This run uses the IHP SG13G2 PDK with a modified .lib file. The gates' delay, capacitance and power values were changed, so the results differ from those of the original IHP SG13G2. The other PDK files (.lef, .gds, wire RC) are unchanged.

## src/rtl/wb_bus_pkg.sv

```systemverilog
// Shared definitions for the shared-bus Wishbone controller family.
// Holds master count, grant width, default watchdog limit and FSM encoding.
package wb_bus_pkg;

    localparam int unsigned NumMasters = 4;
    localparam int unsigned GntW       = 2;
    localparam int unsigned DefTimeout = 16;

    typedef enum logic [1:0] {
        StIdle  = 2'd0,
        StOwn   = 2'd1,
        StAbort = 2'd2
    } bus_state_e;

endpackage

```

## src/rtl/wb_rr_pick.sv

```systemverilog
// Combinational round-robin picker: searches from last+1 upward, wrapping,
// and returns the first requesting master.
module wb_rr_pick
    import wb_bus_pkg::*;
(
    input  logic [NumMasters-1:0] req_i,
    input  logic [GntW-1:0]       last_i,
    output logic [GntW-1:0]       win_o,
    output logic                  valid_o
);

    logic [GntW-1:0] idx;

    // Walk the offsets from farthest to nearest so the nearest requester wins.
    always_comb begin
        win_o   = last_i;
        valid_o = 1'b0;
        idx     = last_i;
        for (int i = NumMasters; i >= 1; i--) begin
            idx = last_i + GntW'(i);
            if (req_i[idx]) begin
                win_o   = idx;
                valid_o = 1'b1;
            end
        end
    end

endmodule

```

## src/rtl/wb_shared_bus_ctl.sv

```systemverilog
// Four-master shared-bus Wishbone controller: locked round-robin ownership,
// strobe gating, termination routing and a stall watchdog that aborts with ERR.
module wb_shared_bus_ctl
    import wb_bus_pkg::*;
#(
    parameter int unsigned TIMEOUT = DefTimeout,
    parameter int unsigned TW      = 8
) (
    input  logic                  CLK,
    input  logic                  RST_N,
    input  logic [NumMasters-1:0] CYC_I,
    input  logic [NumMasters-1:0] STB_I,
    input  logic                  ACK_S,
    input  logic                  ERR_S,
    input  logic                  RTY_S,
    output logic                  CYC_O,
    output logic                  STB_O,
    output logic [GntW-1:0]       GNT,
    output logic [NumMasters-1:0] GNT_V,
    output logic [NumMasters-1:0] ACK_O,
    output logic [NumMasters-1:0] ERR_O,
    output logic [NumMasters-1:0] RTY_O,
    output logic                  BUSY,
    output logic                  TOUT
);

    bus_state_e            state_q;
    logic [GntW-1:0]       gnt_q;
    logic [NumMasters-1:0] gnt_v_q;
    logic [GntW-1:0]       last_q;
    logic [TW-1:0]         wd_q;
    logic                  tout_q;

    logic [GntW-1:0] pick_win;
    logic            pick_valid;
    logic            cyc_own;
    logic            stb_own;
    logic            term;
    logic            stall;

    wb_rr_pick u_pick (
        .req_i   (CYC_I),
        .last_i  (last_q),
        .win_o   (pick_win),
        .valid_o (pick_valid)
    );

    assign cyc_own = CYC_I[gnt_q];
    assign stb_own = STB_I[gnt_q];
    assign term    = ACK_S | ERR_S | RTY_S;
    assign stall   = (state_q == StOwn) & stb_own & ~term;

    always_ff @(posedge CLK or negedge RST_N) begin
        if (!RST_N) begin
            state_q <= StIdle;
            gnt_q   <= '0;
            gnt_v_q <= '0;
            last_q  <= GntW'(NumMasters - 1);
            wd_q    <= '0;
            tout_q  <= 1'b0;
        end else begin
            tout_q <= 1'b0;
            unique case (state_q)
                StIdle: begin
                    gnt_v_q <= '0;
                    wd_q    <= '0;
                    if (pick_valid) begin
                        gnt_q   <= pick_win;
                        gnt_v_q <= NumMasters'(1) << pick_win;
                        state_q <= StOwn;
                    end
                end
                StOwn: begin
                    // Abort wins over a same-cycle release.
                    if (stall && (wd_q == TW'(TIMEOUT - 1))) begin
                        state_q <= StAbort;
                        tout_q  <= 1'b1;
                        wd_q    <= '0;
                    end else if (!cyc_own) begin
                        state_q <= StIdle;
                        last_q  <= gnt_q;
                        gnt_v_q <= '0;
                        wd_q    <= '0;
                    end else if (stall) begin
                        wd_q <= wd_q + 1'b1;
                    end else begin
                        wd_q <= '0;
                    end
                end
                StAbort: begin
                    if (!cyc_own) begin
                        state_q <= StIdle;
                        last_q  <= gnt_q;
                        gnt_v_q <= '0;
                    end
                end
                default: state_q <= StIdle;
            endcase
        end
    end

    // Slave responses reach only the owner, and only while its strobe is up.
    always_comb begin
        CYC_O = 1'b0;
        STB_O = 1'b0;
        ACK_O = '0;
        ERR_O = '0;
        RTY_O = '0;
        if (state_q == StOwn) begin
            CYC_O = cyc_own;
            STB_O = stb_own;
            if (stb_own) begin
                ACK_O[gnt_q] = ACK_S;
                ERR_O[gnt_q] = ERR_S;
                RTY_O[gnt_q] = RTY_S;
            end
        end else if (state_q == StAbort) begin
            CYC_O        = cyc_own;
            ERR_O[gnt_q] = tout_q;
        end
    end

    assign GNT   = gnt_q;
    assign GNT_V = gnt_v_q;
    assign BUSY  = (state_q != StIdle);
    assign TOUT  = tout_q;

endmodule

```

## config.mk

```make
export PLATFORM = ihp-sg13g2
export DESIGN_NAME = wb_shared_bus_ctl
export DESIGN_NICKNAME = d
export VERILOG_FILES = /design/src/rtl/wb_bus_pkg.sv /design/src/rtl/wb_rr_pick.sv /design/src/rtl/wb_shared_bus_ctl.sv
export SDC_FILE = /design/constraint.sdc
export NUM_CORES = 1
export LEC_CHECK = 0
export ABC_CLOCK_PERIOD_IN_PS = 2000
export BUFFER_PORTS_ARGS = -buffer_cell sg13g2_buf_4
export CELL_PAD_IN_SITES_DETAIL_PLACEMENT = 2
export CELL_PAD_IN_SITES_GLOBAL_PLACEMENT = 2
export CORE_UTILIZATION = 36
export CTS_CLUSTER_DIAMETER = 200
export DETAILED_ROUTE_END_ITERATION = 16
export GPL_ROUTABILITY_DRIVEN = 1
export LIB_FILES = /design/modified/sg13g2_stdcell_typ_1p20V_25C.lib
export PLACE_DENSITY_LB_ADDON = 0.05
export SLEW_MARGIN = 5
export SYNTH_ARGS = -nofsm -noshare
export SYNTH_HDL_FRONTEND = slang
export SYNTH_HIERARCHICAL = 1
export SYNTH_SLANG_ARGS = --single-unit
export TNS_END_PERCENT = 1
```

## constraint.sdc

```tcl
create_clock -name CLK -period 2 [get_ports CLK]
set_clock_uncertainty 0.15 [all_clocks]
set_input_delay 0.3 -clock CLK [delete_from_list [all_inputs] [get_ports CLK]]
set_output_delay 0.3 -clock CLK [all_outputs]
set_load 0.03 [all_outputs]
```

## ihp-sg13g2_excerpts/config.mk

```make
# Some lines of ihp-sg13g2/config.mk
# A value set with ?= is a default, which the design's own settings replace.
export DONT_USE_CELLS += \
sg13g2_lgcp_1 \
sg13g2_sighold \
sg13g2_slgcp_1 \
sg13g2_dfrbp_2
export IO_PLACER_V ?= Metal2
export IO_PLACER_H ?= Metal3
export CORE_MARGIN ?= 17.5
export PLACE_DENSITY ?= 0.65
export MIN_ROUTING_LAYER    ?= Metal2
export MAX_ROUTING_LAYER    ?= Metal5
```

## ihp-sg13g2_excerpts/tech.lef

```lef
# Some lines of ihp-sg13g2/lef/sg13g2_tech.lef
LAYER Metal2
  TYPE ROUTING ;
  DIRECTION VERTICAL ;
  PITCH 0.48 ;
  WIDTH 0.20 ;
END Metal2
LAYER Metal3
  TYPE ROUTING ;
  DIRECTION HORIZONTAL ;
  PITCH 0.42 ;
  WIDTH 0.20 ;
END Metal3
LAYER Metal4
  TYPE ROUTING ;
  DIRECTION VERTICAL ;
  PITCH 0.48 ;
  WIDTH 0.20 ;
END Metal4
LAYER Metal5
  TYPE ROUTING ;
  DIRECTION HORIZONTAL ;
  PITCH 0.42 ;
  WIDTH 0.20 ;
END Metal5
# Some lines of ihp-sg13g2/lef/sg13g2_stdcell.lef
SITE CoreSite
  CLASS CORE ;
  SIZE 0.48 BY 3.78 ;
END CoreSite
```

## ihp-sg13g2_excerpts/setRC.tcl

```tcl
# Some lines of ihp-sg13g2/setRC.tcl
# Resistance in kohm and capacitance in pF, per um of wire. Final timing uses extracted values instead.
set_layer_rc -layer Metal2 -resistance 2.53519E-03 -capacitance 1.69121E-04
set_layer_rc -layer Metal3 -resistance 1.54329E-03 -capacitance 1.82832E-04
set_layer_rc -layer Metal4 -resistance 6.31424E-04 -capacitance 1.66454E-04
set_layer_rc -layer Metal5 -resistance 6.84051E-04 -capacitance 8.57431E-05
set_wire_rc -signal -resistance 2.07259E-03 -capacitance 1.73072E-04
set_wire_rc -clock -resistance 2.48603E-03 -capacitance 1.44812E-04
```

## ihp-sg13g2_excerpts/modified/cells.lib

```liberty
/* modified .lib (not the original values) */
/* Excerpt of the modified library that the flow read. Cells: for some kinds of gate, the type with
   the most instances after synthesis of the first run. It also covers part of the worst setup path
   after synthesis of the first run. Some of that path's arcs have their delay table, with only the
   index points near the path's slews and loads. Of an arc's conditions, only those that set its
   delay on the path are kept. Further tables are examples, with their first few index points only.
   Other cells, attributes and tables are omitted. */
/* /design/modified/sg13g2_stdcell_typ_1p20V_25C.lib (modified) */
library (sg13g2_stdcell_typ_1p20V_25C) {
  delay_model : table_lookup;
  capacitive_load_unit (1,pf);
  leakage_power_unit : "1pW";
  time_unit : "1ns";
  voltage_unit : "1V";
  nom_voltage : 1.2;
  power_lut_template (POWER_7x7ds1) {
    variable_1 : input_transition_time;
    variable_2 : total_output_net_capacitance;
  }
  lu_table_template (TIMING_DELAY_7x7ds1) {
    variable_1 : input_net_transition;
    variable_2 : total_output_net_capacitance;
  }
  power_lut_template (passive_POWER_7x1ds1) {
    variable_1 : input_transition_time;
  }
  cell (sg13g2_a21o_1) {
    area : 12.7008;
    cell_leakage_power : 115.556;
    pin (X) {
      direction : "output";
      function : "((A1*A2)+B1)";
      max_capacitance : 0.3;
      internal_power () {
        related_pin : "B1";
        rise_power (POWER_7x7ds1) {
          index_1 ("0.0186, 0.0966");
          index_2 ("0.001, 0.0234, 0.039");
          values ( \
            "0.00675532, 0.00720511, 0.00720666", \
            "0.0063705, 0.00675223, 0.00689717" \
          );
        }
      }
    }
    pin (A1) {
      direction : "input";
      capacitance : 0.00260888;
    }
    pin (A2) {
      direction : "input";
      capacitance : 0.00269505;
    }
    pin (B1) {
      direction : "input";
      capacitance : 0.00252636;
    }
  }
  cell (sg13g2_a22oi_1) {
    area : 10.8486;
    pin (Y) {
      direction : "output";
      function : "!((A1*A2)+(B1*B2))";
      max_capacitance : 0.3;
      timing () {
        related_pin : "A2";
        timing_sense : negative_unate;
        timing_type : combinational;
        when : "(A1 * B1)";
        cell_fall (TIMING_DELAY_7x7ds1) {
          index_1 ("0.0966, 0.174");
          index_2 ("0.001, 0.0234");
          values ( \
            "0.0667854, 0.153581", \
            "0.0842428, 0.181342" \
          );
        }
      }
    }
    pin (A1) {
      direction : "input";
      capacitance : 0.00297947;
    }
    pin (A2) {
      direction : "input";
      capacitance : 0.00297186;
    }
    pin (B1) {
      direction : "input";
      capacitance : 0.00291636;
    }
    pin (B2) {
      direction : "input";
      capacitance : 0.00289477;
    }
  }
  cell (sg13g2_and4_1) {
    area : 14.5152;
    cell_leakage_power : 116.97;
    pin (X) {
      direction : "output";
      function : "(A*B*C*D)";
      max_capacitance : 0.3;
      timing () {
        related_pin : "A";
        timing_sense : positive_unate;
        timing_type : combinational;
        cell_rise (TIMING_DELAY_7x7ds1) {
          index_1 ("0.0186, 0.0966, 0.174");
          index_2 ("0.001, 0.0234");
          values ( \
            "0.13085, 0.226147", \
            "0.165439, 0.261525", \
            "0.193689, 0.290829" \
          );
        }
      }
    }
    pin (A) {
      direction : "input";
      capacitance : 0.0020143;
    }
    pin (B) {
      direction : "input";
      capacitance : 0.00212142;
    }
    pin (C) {
      direction : "input";
      capacitance : 0.00211751;
    }
    pin (D) {
      direction : "input";
      capacitance : 0.00212428;
    }
  }
  cell (sg13g2_buf_8) {
    area : 23.5872;
    cell_leakage_power : 284.003;
    pin (X) {
      direction : "output";
      function : "A";
      max_capacitance : 2.4;
      timing () {
        related_pin : "A";
        timing_sense : positive_unate;
        timing_type : combinational;
        cell_rise (TIMING_DELAY_7x7ds1) {
          index_1 ("0.0966, 0.174, 0.3294, 0.6408");
          index_2 ("0.001, 0.1872");
          values ( \
            "0.112414, 0.201234", \
            "0.141931, 0.233107", \
            "0.184613, 0.281144", \
            "0.243461, 0.35146" \
          );
        }
      }
    }
    pin (A) {
      direction : "input";
      capacitance : 0.0102789;
    }
  }
  cell (sg13g2_dfrbpq_1) {
    area : 48.9888;
    cell_leakage_power : 275.679;
    pin (Q) {
      direction : "output";
      function : "IQ";
      max_capacitance : 0.3;
      timing () {
        related_pin : "CLK";
        timing_sense : non_unate;
        timing_type : rising_edge;
        cell_rise (TIMING_DELAY_7x7ds1) {
          index_1 ("0.0186, 0.0966, 0.174");
          index_2 ("0.0234, 0.039, 0.0648");
          values ( \
            "0.23928, 0.286062, 0.363681", \
            "0.280478, 0.327385, 0.404618", \
            "0.30807, 0.354965, 0.432186" \
          );
        }
      }
    }
    pin (CLK) {
      direction : "input";
      capacitance : 0.00312974;
      internal_power () {
        rise_power (passive_POWER_7x1ds1) {
          index_1 ("0.0186, 0.0966, 0.174");
          values ( \
            "0.00651761, 0.00628969, 0.00630527" \
          );
        }
      }
    }
    pin (D) {
      direction : "input";
      capacitance : 0.00160417;
    }
    pin (RESET_B) {
      direction : "input";
      capacitance : 0.00574793;
    }
    ff (IQ,IQN) {
      clear : "RESET_B'";
      clocked_on : "CLK";
      next_state : "D";
    }
  }
  cell (sg13g2_inv_1) {
    area : 5.4432;
    cell_leakage_power : 29.6115;
    pin (Y) {
      direction : "output";
      function : "!(A)";
      max_capacitance : 0.3;
      timing () {
        related_pin : "A";
        timing_sense : negative_unate;
        timing_type : combinational;
        cell_rise (TIMING_DELAY_7x7ds1) {
          index_1 ("0.0186, 0.0966");
          index_2 ("0.001, 0.0234, 0.039");
          values ( \
            "0.0168631, 0.0696155, 0.105072", \
            "0.0326634, 0.104451, 0.14132" \
          );
        }
      }
    }
    pin (A) {
      direction : "input";
      capacitance : 0.00249468;
    }
  }
  cell (sg13g2_mux2_1) {
    area : 18.144;
    cell_leakage_power : 105.926;
    pin (X) {
      direction : "output";
      function : "(!S*A0)+(S*A1)";
      max_capacitance : 0.3;
      timing () {
        related_pin : "S";
        timing_sense : positive_unate;
        timing_type : combinational;
        when : "(!A0 * A1)";
        cell_rise (TIMING_DELAY_7x7ds1) {
          index_1 ("0.0186, 0.0966");
          index_2 ("0.001, 0.0234");
          values ( \
            "0.0558022, 0.103605", \
            "0.0782557, 0.126466" \
          );
        }
      }
    }
    pin (A0) {
      direction : "input";
      capacitance : 0.00291958;
    }
    pin (A1) {
      direction : "input";
      capacitance : 0.00302884;
    }
    pin (S) {
      direction : "input";
      capacitance : 0.00530283;
    }
  }
  cell (sg13g2_nand2_1) {
    area : 7.2576;
    cell_leakage_power : 39.8103;
    pin (Y) {
      direction : "output";
      function : "!(A*B)";
      max_capacitance : 0.3;
      timing () {
        related_pin : "A";
        timing_sense : negative_unate;
        timing_type : combinational;
        cell_rise (TIMING_DELAY_7x7ds1) {
          index_1 ("0.0966, 0.174, 0.3294");
          index_2 ("0.001, 0.0234, 0.039");
          values ( \
            "0.0384609, 0.113971, 0.153376", \
            "0.0476778, 0.143711, 0.187822", \
            "0.0592547, 0.189803, 0.245183" \
          );
        }
      }
    }
    pin (A) {
      direction : "input";
      capacitance : 0.00271277;
    }
    pin (B) {
      direction : "input";
      capacitance : 0.00279943;
    }
  }
  cell (sg13g2_nor3_1) {
    area : 9.072;
    cell_leakage_power : 77.969;
    pin (Y) {
      direction : "output";
      function : "!(A+B+C)";
      max_capacitance : 0.3;
      timing () {
        related_pin : "C";
        timing_sense : negative_unate;
        timing_type : combinational;
        cell_rise (TIMING_DELAY_7x7ds1) {
          index_1 ("0.0966, 0.174");
          index_2 ("0.0234, 0.039");
          values ( \
            "0.253935, 0.375998", \
            "0.280926, 0.402711" \
          );
        }
      }
      internal_power () {
        related_pin : "C";
        rise_power (POWER_7x7ds1) {
          index_1 ("0.0186, 0.0966, 0.174");
          index_2 ("0.001, 0.0234");
          values ( \
            "0.00253716, 0.00281625", \
            "0.00242186, 0.00263301", \
            "0.00252245, 0.00258538" \
          );
        }
      }
    }
    pin (A) {
      direction : "input";
      capacitance : 0.00328197;
    }
    pin (B) {
      direction : "input";
      capacitance : 0.00329426;
    }
    pin (C) {
      direction : "input";
      capacitance : 0.00315965;
    }
  }
  cell (sg13g2_o21ai_1) {
    area : 9.072;
    cell_leakage_power : 63.32;
    pin (Y) {
      direction : "output";
      function : "!((A1+A2)*B1)";
      max_capacitance : 0.3;
      timing () {
        related_pin : "A1";
        timing_sense : negative_unate;
        timing_type : combinational;
        cell_rise (TIMING_DELAY_7x7ds1) {
          index_1 ("0.0186, 0.0966");
          index_2 ("0.001, 0.0234, 0.039");
          values ( \
            "0.0494627, 0.165484, 0.244928", \
            "0.0705577, 0.189464, 0.269117" \
          );
        }
      }
    }
    pin (A1) {
      direction : "input";
      capacitance : 0.00357384;
    }
    pin (A2) {
      direction : "input";
      capacitance : 0.00354104;
    }
    pin (B1) {
      direction : "input";
      capacitance : 0.00340221;
    }
  }
  cell (sg13g2_or4_1) {
    area : 14.5152;
    cell_leakage_power : 65.7778;
    pin (X) {
      direction : "output";
      function : "(A+B+C+D)";
      max_capacitance : 0.3;
      timing () {
        related_pin : "A";
        timing_sense : positive_unate;
        timing_type : combinational;
        cell_rise (TIMING_DELAY_7x7ds1) {
          index_1 ("0.0186, 0.0966, 0.174");
          index_2 ("0.001, 0.0234");
          values ( \
            "0.0695765, 0.141307", \
            "0.113949, 0.185522", \
            "0.144611, 0.217456" \
          );
        }
      }
    }
    pin (A) {
      direction : "input";
      capacitance : 0.00266549;
    }
    pin (B) {
      direction : "input";
      capacitance : 0.00257206;
    }
    pin (C) {
      direction : "input";
      capacitance : 0.00253832;
    }
    pin (D) {
      direction : "input";
      capacitance : 0.00245376;
    }
  }
}
```

# results with the modified .lib
# Yosys cells after proc, flatten, opt, wreduce, memory -nomap -nowiden
# Index checks and enable logic that the tools add are counted.
word_totals:
  ff_bits: 19
  wordCells: 89
  inputBits: 13
  out_inout_bits: 22
classes:
  muxes: 48
  order_cmp: 6
  add_sub_neg: 4
  reduce_logical: 10
  n_eq_ne: 5
  bitwise: 9
  shift: 1
ops:
  columns: ["operator", "count"]
  rows:
  - ["4-bit 2-to-1 mux", 10]
  - ["8-bit 2-to-1 mux", 3]
  - ["4-bit bitwise AND", 4]
  - ["1-bit 2-to-1 mux", 16]
  - ["2-bit 2-to-1 mux", 8]
  - ["8-bit one-hot mux with 2 select lines", 1]
  - ["2-bit by 3-bit less-than comparator with 1-bit output, second input constant", 5]
  - ["1-bit binary-select mux with 2-bit select", 6]
  - ["4-bit one-hot mux with 3 select lines", 1]
  - ["8-bit by 1-bit adder with 8-bit output, second input constant", 1]
  - ["8-bit by 4-bit equality test with 1-bit output, second input constant", 1]
  - ["2-bit one-hot mux with 3 select lines", 1]
  - ["2-bit AND reduction", 3]
  - ["2-bit nonzero test", 3]
  - ["2-bit adder, second input constant", 2]
  - ["2-bit inequality test, second input constant", 2]
  - ["2-bit one-hot mux with 2 select lines", 1]
  - ["1-bit by 2-bit << shifter with 4-bit output, first input constant", 1]
  - ["3-bit nonzero test", 1]
  - ["2-bit by 1-bit adder with 2-bit output, second input constant", 1]
  - ["1-bit bitwise AND", 2]
  - ["1-bit demux with 2-bit select", 1]
  - ["2-bit by 1-bit equality test with 1-bit output, second input constant", 1]
  - ["2-bit equality test, second input constant", 1]
  - ["5 further kinds", 7]

# Depth between registers and ports, before layout
# Gate-level depths: netlist of the first run.
logic_depth:
  word_depth: 9
  ltp_mapped: 7
  mapped_depth_nobuf: 7

# Modules after synthesis
# The synthesis of the first run kept the hierarchy.
by_module_without_submodules:
  columns: ["mod", "cells_per_inst", "area_per_inst_um2", "seq_area_each_um2", "n_inst"]
  rows:
  - ["wb_shared_bus_ctl", 125, 1992.1, 930.8, 1]
  - ["wb_rr_pick", 14, 150.6, 0.0, 1]

# Least setup slack after synthesis of the first run
# OpenSTA, ideal clock, no wires.
synth_path:
  path_kind: "register -> output"
  from: "register gnt_q[0] (netlist: GNT[0])"
  to: "output ERR_O[0]"
  required_time_ns: 1.550
  path_stages_with_launch: 7
  n_path_buf: 1
  t_arrival_ns: 1.265
  path_slack_ns: 0.285
  path_cell_list: "dfrbpq_1 buf_8 mux2_1 nand3_1 nand2_1 a22oi_1 nor3_1"
synth_via:
  elab_chain_cells: 7
  word_cells_on_any_way: 12
  cone_classes: "order compare: 2; mux: 7; bitwise: 2; reduce/logical: 1"
synth_rtl:
  columns: ["element", "line", "source"]
  rows:
  - ["from (decl)", "wb_shared_bus_ctl.sv:28", "logic [GntW-1:0] gnt_q;"]
  - ["from (signal assigned)", "wb_shared_bus_ctl.sv:68", "gnt_q <= pick_win;"]
  - ["2-bit by 3-bit less-than comparator with 1-bit output (implied by the code) or 2-bit by 1-bit greater-or-equal comparator with 1-bit output (tied branches)", "wb_shared_bus_ctl.sv:114, wb_shared_bus_ctl.sv:119", null]
  - ["1-bit logical AND (implied by the code)", "wb_shared_bus_ctl.sv:114, wb_shared_bus_ctl.sv:119", null]
  - ["1-bit 2-to-1 mux (implied by the code)", "wb_shared_bus_ctl.sv:114, wb_shared_bus_ctl.sv:119", null]
  - ["1-bit demux with 2-bit select", "wb_shared_bus_ctl.sv:114, wb_shared_bus_ctl.sv:119", null]
  - ["4-bit bitwise AND (no line)", null, null]
  - ["4-bit 2-to-1 mux, on equally long branches", "wb_shared_bus_ctl.sv:117, wb_shared_bus_ctl.sv:112", null]
  - ["4-bit 2-to-1 mux (*)", "wb_shared_bus_ctl.sv:109", "if (state_q == StOwn) begin"]
  - ["to (decl)", "wb_shared_bus_ctl.sv:21", "output logic [NumMasters-1:0] ERR_O,"]
# Mark *: on every way between the ends. The rest lies on a longest branch, timed or not. The select of a mux whose other input is x is not followed.

# Final worst setup path of the first run
layout_path:
  from: "register state_q[0]"
  to: "output ERR_O[1]"
layout_via:
  elab_chain_cells: 3
  word_cells_on_any_way: 4
  cone_classes: "eq/ne: 2; mux: 2"
layout_rtl:
  columns: ["element", "line", "source"]
  rows:
  - ["from (decl)", "wb_shared_bus_ctl.sv:27", "bus_state_e state_q;"]
  - ["from (signal assigned)", "wb_shared_bus_ctl.sv:55", "state_q <= StIdle;"]
  - ["from (signal assigned)", "wb_shared_bus_ctl.sv:70", "state_q <= StOwn;"]
  - ["from (signal assigned)", "wb_shared_bus_ctl.sv:76", "state_q <= StAbort;"]
  - ["2-bit equality test", "wb_shared_bus_ctl.sv:117", "end else if (state_q == StAbort) begin"]
  - ["4-bit 2-to-1 mux", "wb_shared_bus_ctl.sv:117", null]
  - ["4-bit 2-to-1 mux (*)", "wb_shared_bus_ctl.sv:109", null]
# Mark *: on every way between the ends. The rest lies on a longest branch, timed or not.

# Use of the excerpt's cells after synthesis of the first run
synth_cell_usage:
  columns: ["cell", "count", "total_area_um2"]
  rows:
  - ["dfrbpq_1", 19, 930.8]
  - ["nor3_1", 15, 136.1]
  - ["a21o_1", 13, 165.1]
  - ["nand2_1", 12, 87.1]
  - ["inv_1", 11, 59.9]
  - ["o21ai_1", 10, 90.7]
  - ["mux2_1", 5, 90.7]
  - ["and4_1", 2, 29.0]
  - ["a22oi_1", 2, 21.7]
  - ["buf_8", 1, 23.6]
  - ["or4_1", 1, 14.5]
  - ["types not in the excerpt (14)", 48, 493.5]
  - ["total", 139, 2142.7]

# Slew, load and delay along the worst setup path after synthesis of the first run
# OpenSTA, ideal clock, no wires.
synth_path_start:
  path_kind: "register -> output"
  launch_clock_arrival_ns: 0.0000
synth_arcs:
  columns: ["cell", "pins", "edges", "in_slew_ns", "output_load_pF", "arc_delay_ns"]
  rows:
  - ["dfrbpq_1", "CLK -> Q", "rise -> rise", 0.0000, 0.0404, 0.2806]
  - ["buf_8", "A -> X", "rise -> rise", 0.1851, 0.0387, 0.1635]
  - ["mux2_1", "S -> X", "rise -> rise", 0.0478, 0.0029, 0.0683]
  - ["nand3_1", "C -> Y", "rise -> fall", 0.0212, 0.0187, 0.1452]
  - ["nand2_1", "A -> Y", "fall -> rise", 0.1886, 0.0330, 0.1759]
  - ["a22oi_1", "A2 -> Y", "rise -> fall", 0.1471, 0.0123, 0.1254]
  - ["nor3_1", "C -> Y", "fall -> rise", 0.0986, 0.0300, 0.3063]
synth_path_end:
  t_arrival_ns: 1.2651
  required_time_ns: 1.5500
  path_slack_ns: 0.2849

# results with the modified .lib
==> results of run 1 <==
[cells by family (layout without fill, tap and decap cells)]
family	Yosys count	count (layout)	share of synthesized area
flops	19	19	0.4344
mux	8	8	0.08722
buf+inv	14	57	0.04657
compound gates	32	32	0.1592
simple gates	66	66	0.2727
[flip-flops by register name, indices dropped and copies added, names as in the netlist]
register	flops
state_q	2
GNT	2
wd_q	8
GNT_V	4
last_q	2
TOUT	1
[placed cells by master (no fill, tap or decap)]
cell type  netlist  routed
buf_4            0      39
dfrbpq_1        19      19
nor3_1          15      15
a21o_1          13      13
nand2_1         12      12
nor2_1          12      12
inv_1           11      11
o21ai_1         10      10
nand2b_1         9       9
a21oi_1          7       7
nand3_1          6       6
buf_1            1       6
mux2_1           5       5
nor2b_1          3       3
a22oi_1          2       2
and4_1           2       2
nand4_1          2       2
mux4_1           2       2
and2_1           1       1
nand2b_2         1       1
or2_1            1       1
buf_2            1       1
nand3b_1         1       1
mux2_2           1       1
or4_1            1       1
[worst max path at each step]
stage,slack (ns),cells after the start,startpoint,end
2_1_floorplan,0.28,6,GNT[0]$_DFFE_PN0P_,ERR_O[0]
3_3_place_gp,0.44,7,STB_I[2],ERR_O[1]
3_5_place_dp,0.34,7,STB_I[2],ERR_O[1]
4_1_cts,0.12,5,GNT[1]$_DFFE_PN0P_,ERR_O[1]
5_1_grt,0.007,6,state_q[0]$_DFFE_PN0P_,ERR_O[1]
6_report,0.14,6,state_q[0]$_DFFE_PN0P_,ERR_O[1]
[power by group]
| part | internal, mW | switching (mW) |
|---|---|---|
| Combinational | 0.287 | 0.370 |
| Clock | 0.105 | 0.0932 |
| Sequential | 0.377 | 0.0610 |
[layer usage]
| metal | global-route usage | vias up | share of wire |
|---|---|---|---|
| Metal5 | 0 | - | 0 |
| Metal4 | 0 | 0 | 0.018 |
| Metal3 | 0.08384 | 19 | 0.39 |
| Metal2 | 0.1726 | 546 | 0.59 |
| Metal1 | - | 590 | - |
[layout make-up]
class | instances | area share
sequential | 19 | 0.3420
clock buffer | 6 | 0.03000
timing repair buffer | 40 | 0.1973
multi-input combinational | 106 | 0.4087
inverter | 11 | 0.02200
[worst reg2reg max path: stages (launching register included)]
cell      delay, ns
dfrbpq_1       0.30
buf_1          0.22
mux4_1         0.10
and4_1         0.28
nand2b_2       0.14
nor3_1         0.14
a21o_1         0.08
==> flow_summary.toml, run 1 <==
[final_layout]
syn2layout_area_growth_pct = 27.01
layout.nets = 196
diodes = 0
fillers = 383
final_area_sq_um = 2722
final_cells = 182
fin_util = 0.4688
multi_input_area_sq_um = 1112
register_area_sq_um = 930.8
drive_gt1_frac = 0.2308

[cts]
clock_latency_ns = 0.23
cts_resized = 0
cts_root_buf = "buf_4"
cts.hold.buffers_added = 0
clock_sinks = 19
cts_buffer_depth = 2
htreeDepth = 2
cts_setup_buffers = 0
tritoncts = "built"
clk_pin_slew_ns = 0.05
cts_buffers = 5

[placement]
dp_hpwl_um = 4388
placed_area_sq_um = 2640
portBuffers = 34
pre_cts_ws_ns = 0.3425
dp.cells = 176
gp_congestion = 0.4668

[critical_path]
cp_slowest_cell = "dfrbpq_1"
crit_chain = "nor2b_1 -> nand3_1 -> nand2_1 -> a22oi_1 -> nor3_1 -> buf_4"
worstPathRequired_ns = 1.55
rr_worst_depth = 6
cp_top_family = "simple AND/OR/NAND/NOR gates"
worst-path-buf-inv = 1
critical_path_class = "reg2out"
r2r_end = "wd_q[6]$_DFFE_PN0P_"
regToRegSetupSlack_ns = 0.46
arrival_ns = 1.41
timing.rr.start = "GNT[0]$_DFFE_PN0P_"
critPathMaxFanout = 6
max_stage_delay_ns = 0.25
crit_path_start_kind = "flop"
crit_path_end_kind = "output port"

[timing]
maxSlewHeadroom = 0.8769
fin_ws_ns = 0.1423
hold_viol = 0
setup_viol = 0
rsz0062_at_grt = "false"
period_needed_ns = 1.858
holdWs_ns = 0.1558
slew_violations = 0
period_share = 0.9289
worst_slew_pin_slew_ns = 0.3087
drv_fanout = 0
fin_tns_setup_ns = 0
timing.fmax_mhz = 538.3

[pwr]
p_total_mw = 1.293
ir_worst_vdd_uv = 5588
power_leakage_nw = 144.7
powerDensity_nw_per_um2 = 475.2

[floorplan]
die_y_um = 112.2
core_area_sq_um = 5806
taps = 0
fp-row-count = 20
start_util = 0.3691
fp.dieArea_sq_um = 12580
chipWidth_um = 112.2
io_pins = 35

[global_routing]
grt_pass1_vias = 1250
grt_pass1_wl_um = 8488
grt_usage = 0.06127
antenna_found_initial = 0
grt_max_degree = 9
grt_overflow = 0

[routing]
wire_per_inst_um = 28.93
drc = 0
totalWireLength_um = 5265
wl_metal4_um = 93
avgViaCountPerCell = 6.346
drtPass1Iterations = 4
drt-metal2-wl_um = 3093
antenna_left = 0
dr.first_iter.drc_count = 47
num_vias = 1155
metal3_length_um = 2078

[synth]
syn_area_per_cell_sq_um = 15.42
ys_seq_area_frac = 0.4344
ys_warn_count = 4
yosys_most_used_dff = "dfrbpq_1"
synth_common_cells = "dfrbpq_1, nor3_1, a21o_1, nand2_1, nor2_1"
syn_area_sq_um = 2143
post-synth-top-area-cell = "dfrbpq_1"
synth.top_cell.area_share = 0.4344
syn_inst = 139
synth.most_common_cell = "dfrbpq_1"
synth.ff_latch_count = 19
syn_nets = 152
ys_top_cells_by_area = "dfrbpq_1, a21o_1, nor3_1, mux2_1, o21ai_1"
synth.distinct_cells = 25

[worst_hold_path]
hold_class = "in2async"

[run]
maxCapViolations = 0

[run_status]
status = "finished, final reports clean"
Power figures use the tool's default switching activity.
==> run 2: changes to the inputs <==
- RECOVER_POWER: not set -> 25
# results with the modified .lib
==> run 2 against run 1 <==
  * Cell area is 0.27% lower
  * Die area stayed put
  * Critical path depth stayed put
  * Register-to-register slack hardly changed
  * Critical endpoint unchanged
  * Largest cell class unchanged
  * Sequential power hardly changed
==> flow_summary.toml, run 2 (same netlist as run 1, synthesis figures left out) <==
[routing]
antenna_left = 0
metal3_length_um = 2100
drt-metal2-wl_um = 3085
avgViaCountPerCell = 6.396
dr.first_iter.drc_count = 40
wire_per_inst_um = 28.96
totalWireLength_um = 5271
num_vias = 1164
wl_metal4_um = 85
drc = 0
drtPass1Iterations = 4

[worst_hold_path]
hold_class = "reg2reg"

[global_routing]
grt_usage = 0.06127
grt_max_degree = 9
grt_pass1_vias = 1250
grt_overflow = 0
antenna_found_initial = 0
grt_pass1_wl_um = 8488

[floorplan]
start_util = 0.3691
die_y_um = 112.2
io_pins = 35
fp.dieArea_sq_um = 12580
fp-row-count = 20
taps = 0
core_area_sq_um = 5806
chipWidth_um = 112.2

[final_layout]
drive_gt1_frac = 0.2253
syn2layout_area_growth_pct = 26.67
fillers = 384
layout.nets = 196
largest-register = "wd_q"
final_common_cell = "buf_4"
final_cells = 182
diodes = 0
mostFrequentLayoutCells = "buf_4, dfrbpq_1, nor3_1"
largest_register_ffs = 8

[critical_path]
crit_path_end_kind = "output port"
critical_path_class = "reg2out"
crit_path_start_kind = "flop"
critPathMaxFanout = 6
worstPathRequired_ns = 1.55
arrival_ns = 1.41

[timing]
period_share = 0.9310
drv_fanout = 0
period_needed_ns = 1.862
setup_viol = 0
timing.fmax_mhz = 537.0
fin_tns_setup_ns = 0
slew_violations = 0
rsz0062_at_grt = "false"
maxSlewHeadroom = 0.8755
hold_viol = 0
fin_ws_ns = 0.1379
worst_slew_pin_slew_ns = 0.3122

[placement]
portBuffers = 34
pre_cts_ws_ns = 0.3425
dp.cells = 176
dp_hpwl_um = 4388
gp_congestion = 0.4668

[run_status]
status = "finished, final reports clean"

[cts]
cts_root_buf = "buf_4"
cts_buffers = 5
htreeDepth = 2
clk_pin_slew_ns = 0.05
clock_sinks = 19
tritoncts = "built"
clock_latency_ns = 0.24
cts_resized = 0
cts_setup_buffers = 0
cts.hold.buffers_added = 0
cts_buffer_depth = 2

[run]
maxCapViolations = 0

[pwr]
powerDensity_nw_per_um2 = 476.6
ir_worst_vdd_uv = 5584
p_total_mw = 1.294
power_leakage_nw = 144.9
## run 2: changes by cell type in the layout (fill, tap and decap cells not counted)
| cell | previous run | this run |
|---|---|---|
| buf_4 | 39 | 38 |
| buf_1 | 6 | 7 |
## run 2: layer usage
layer | vias to the layer above | global-route usage | share of wire
Metal1 | 591 | - | -
Metal2 | 553 | 0.1726 | 0.59
Metal3 | 20 | 0.08384 | 0.40
Metal4 | 0 | 0 | 0.016
Metal5 | - | 0 | 0
## run 2: final timing paths
path / end / slack [ns] / from / cells after the start
worst max-delay path: ERR_O[1] / 0.14 / state_q[0]$_DFFE_PN0P_ / 6
min in group asynchronous: state_q[0]$_DFFE_PN0P_ / 0.30 / RST_N / 1
max in group asynchronous: GNT_V[0]$_DFFE_PN0P_ / 1.00 / RST_N / 2
worst min register to register: last_q[1]$_DFFE_PN1P_ / 0.16 / last_q[1]$_DFFE_PN1P_ / 1
worst min-delay path: last_q[1]$_DFFE_PN1P_ / 0.16 / last_q[1]$_DFFE_PN1P_ / 1
worst max register to register: wd_q[6]$_DFFE_PN0P_ / 0.46 / GNT[0]$_DFFE_PN0P_ / 6
## run 2: final cells by class
type,instances,area (sq um),share of cell area
Sequential cell,19,930.8,0.3429
Clock buffer,6,81.65,0.03008
Timing Repair Buffer,40,529.8,0.1952
Multi-Input combinational cell,106,1112,0.4098
Inverter,11,59.88,0.02206
## run 2: worst max-delay path, stage by stage (launching register included)
cell and delay (ns):
dfrbpq_1 0.26, nor2b_1 0.14, nand3_1 0.22, nand2_1 0.10
a22oi_1 0.13, nor3_1 0.14, buf_4 0.19
## run 2: stage by stage
step	hold slack, ns	utilization	cell area [sq um]
floorplan	0.1218	-	2143
global placement	0.1417	0.4547	2640
detailed placement	0.1413	0.4547	2640
CTS	0.1580	0.4688	2722
global route	0.1823	0.4675	2714
finish	0.1608	0.4675	2714
## run 2: power breakdown
| part | total (mW) | internal [mW] | switching (mW) |
|---|---|---|---|
| Sequential | 0.438 | 0.377 | 0.0610 |
| Clock | 0.200 | 0.105 | 0.0945 |
| Combinational | 0.655 | 0.286 | 0.369 |
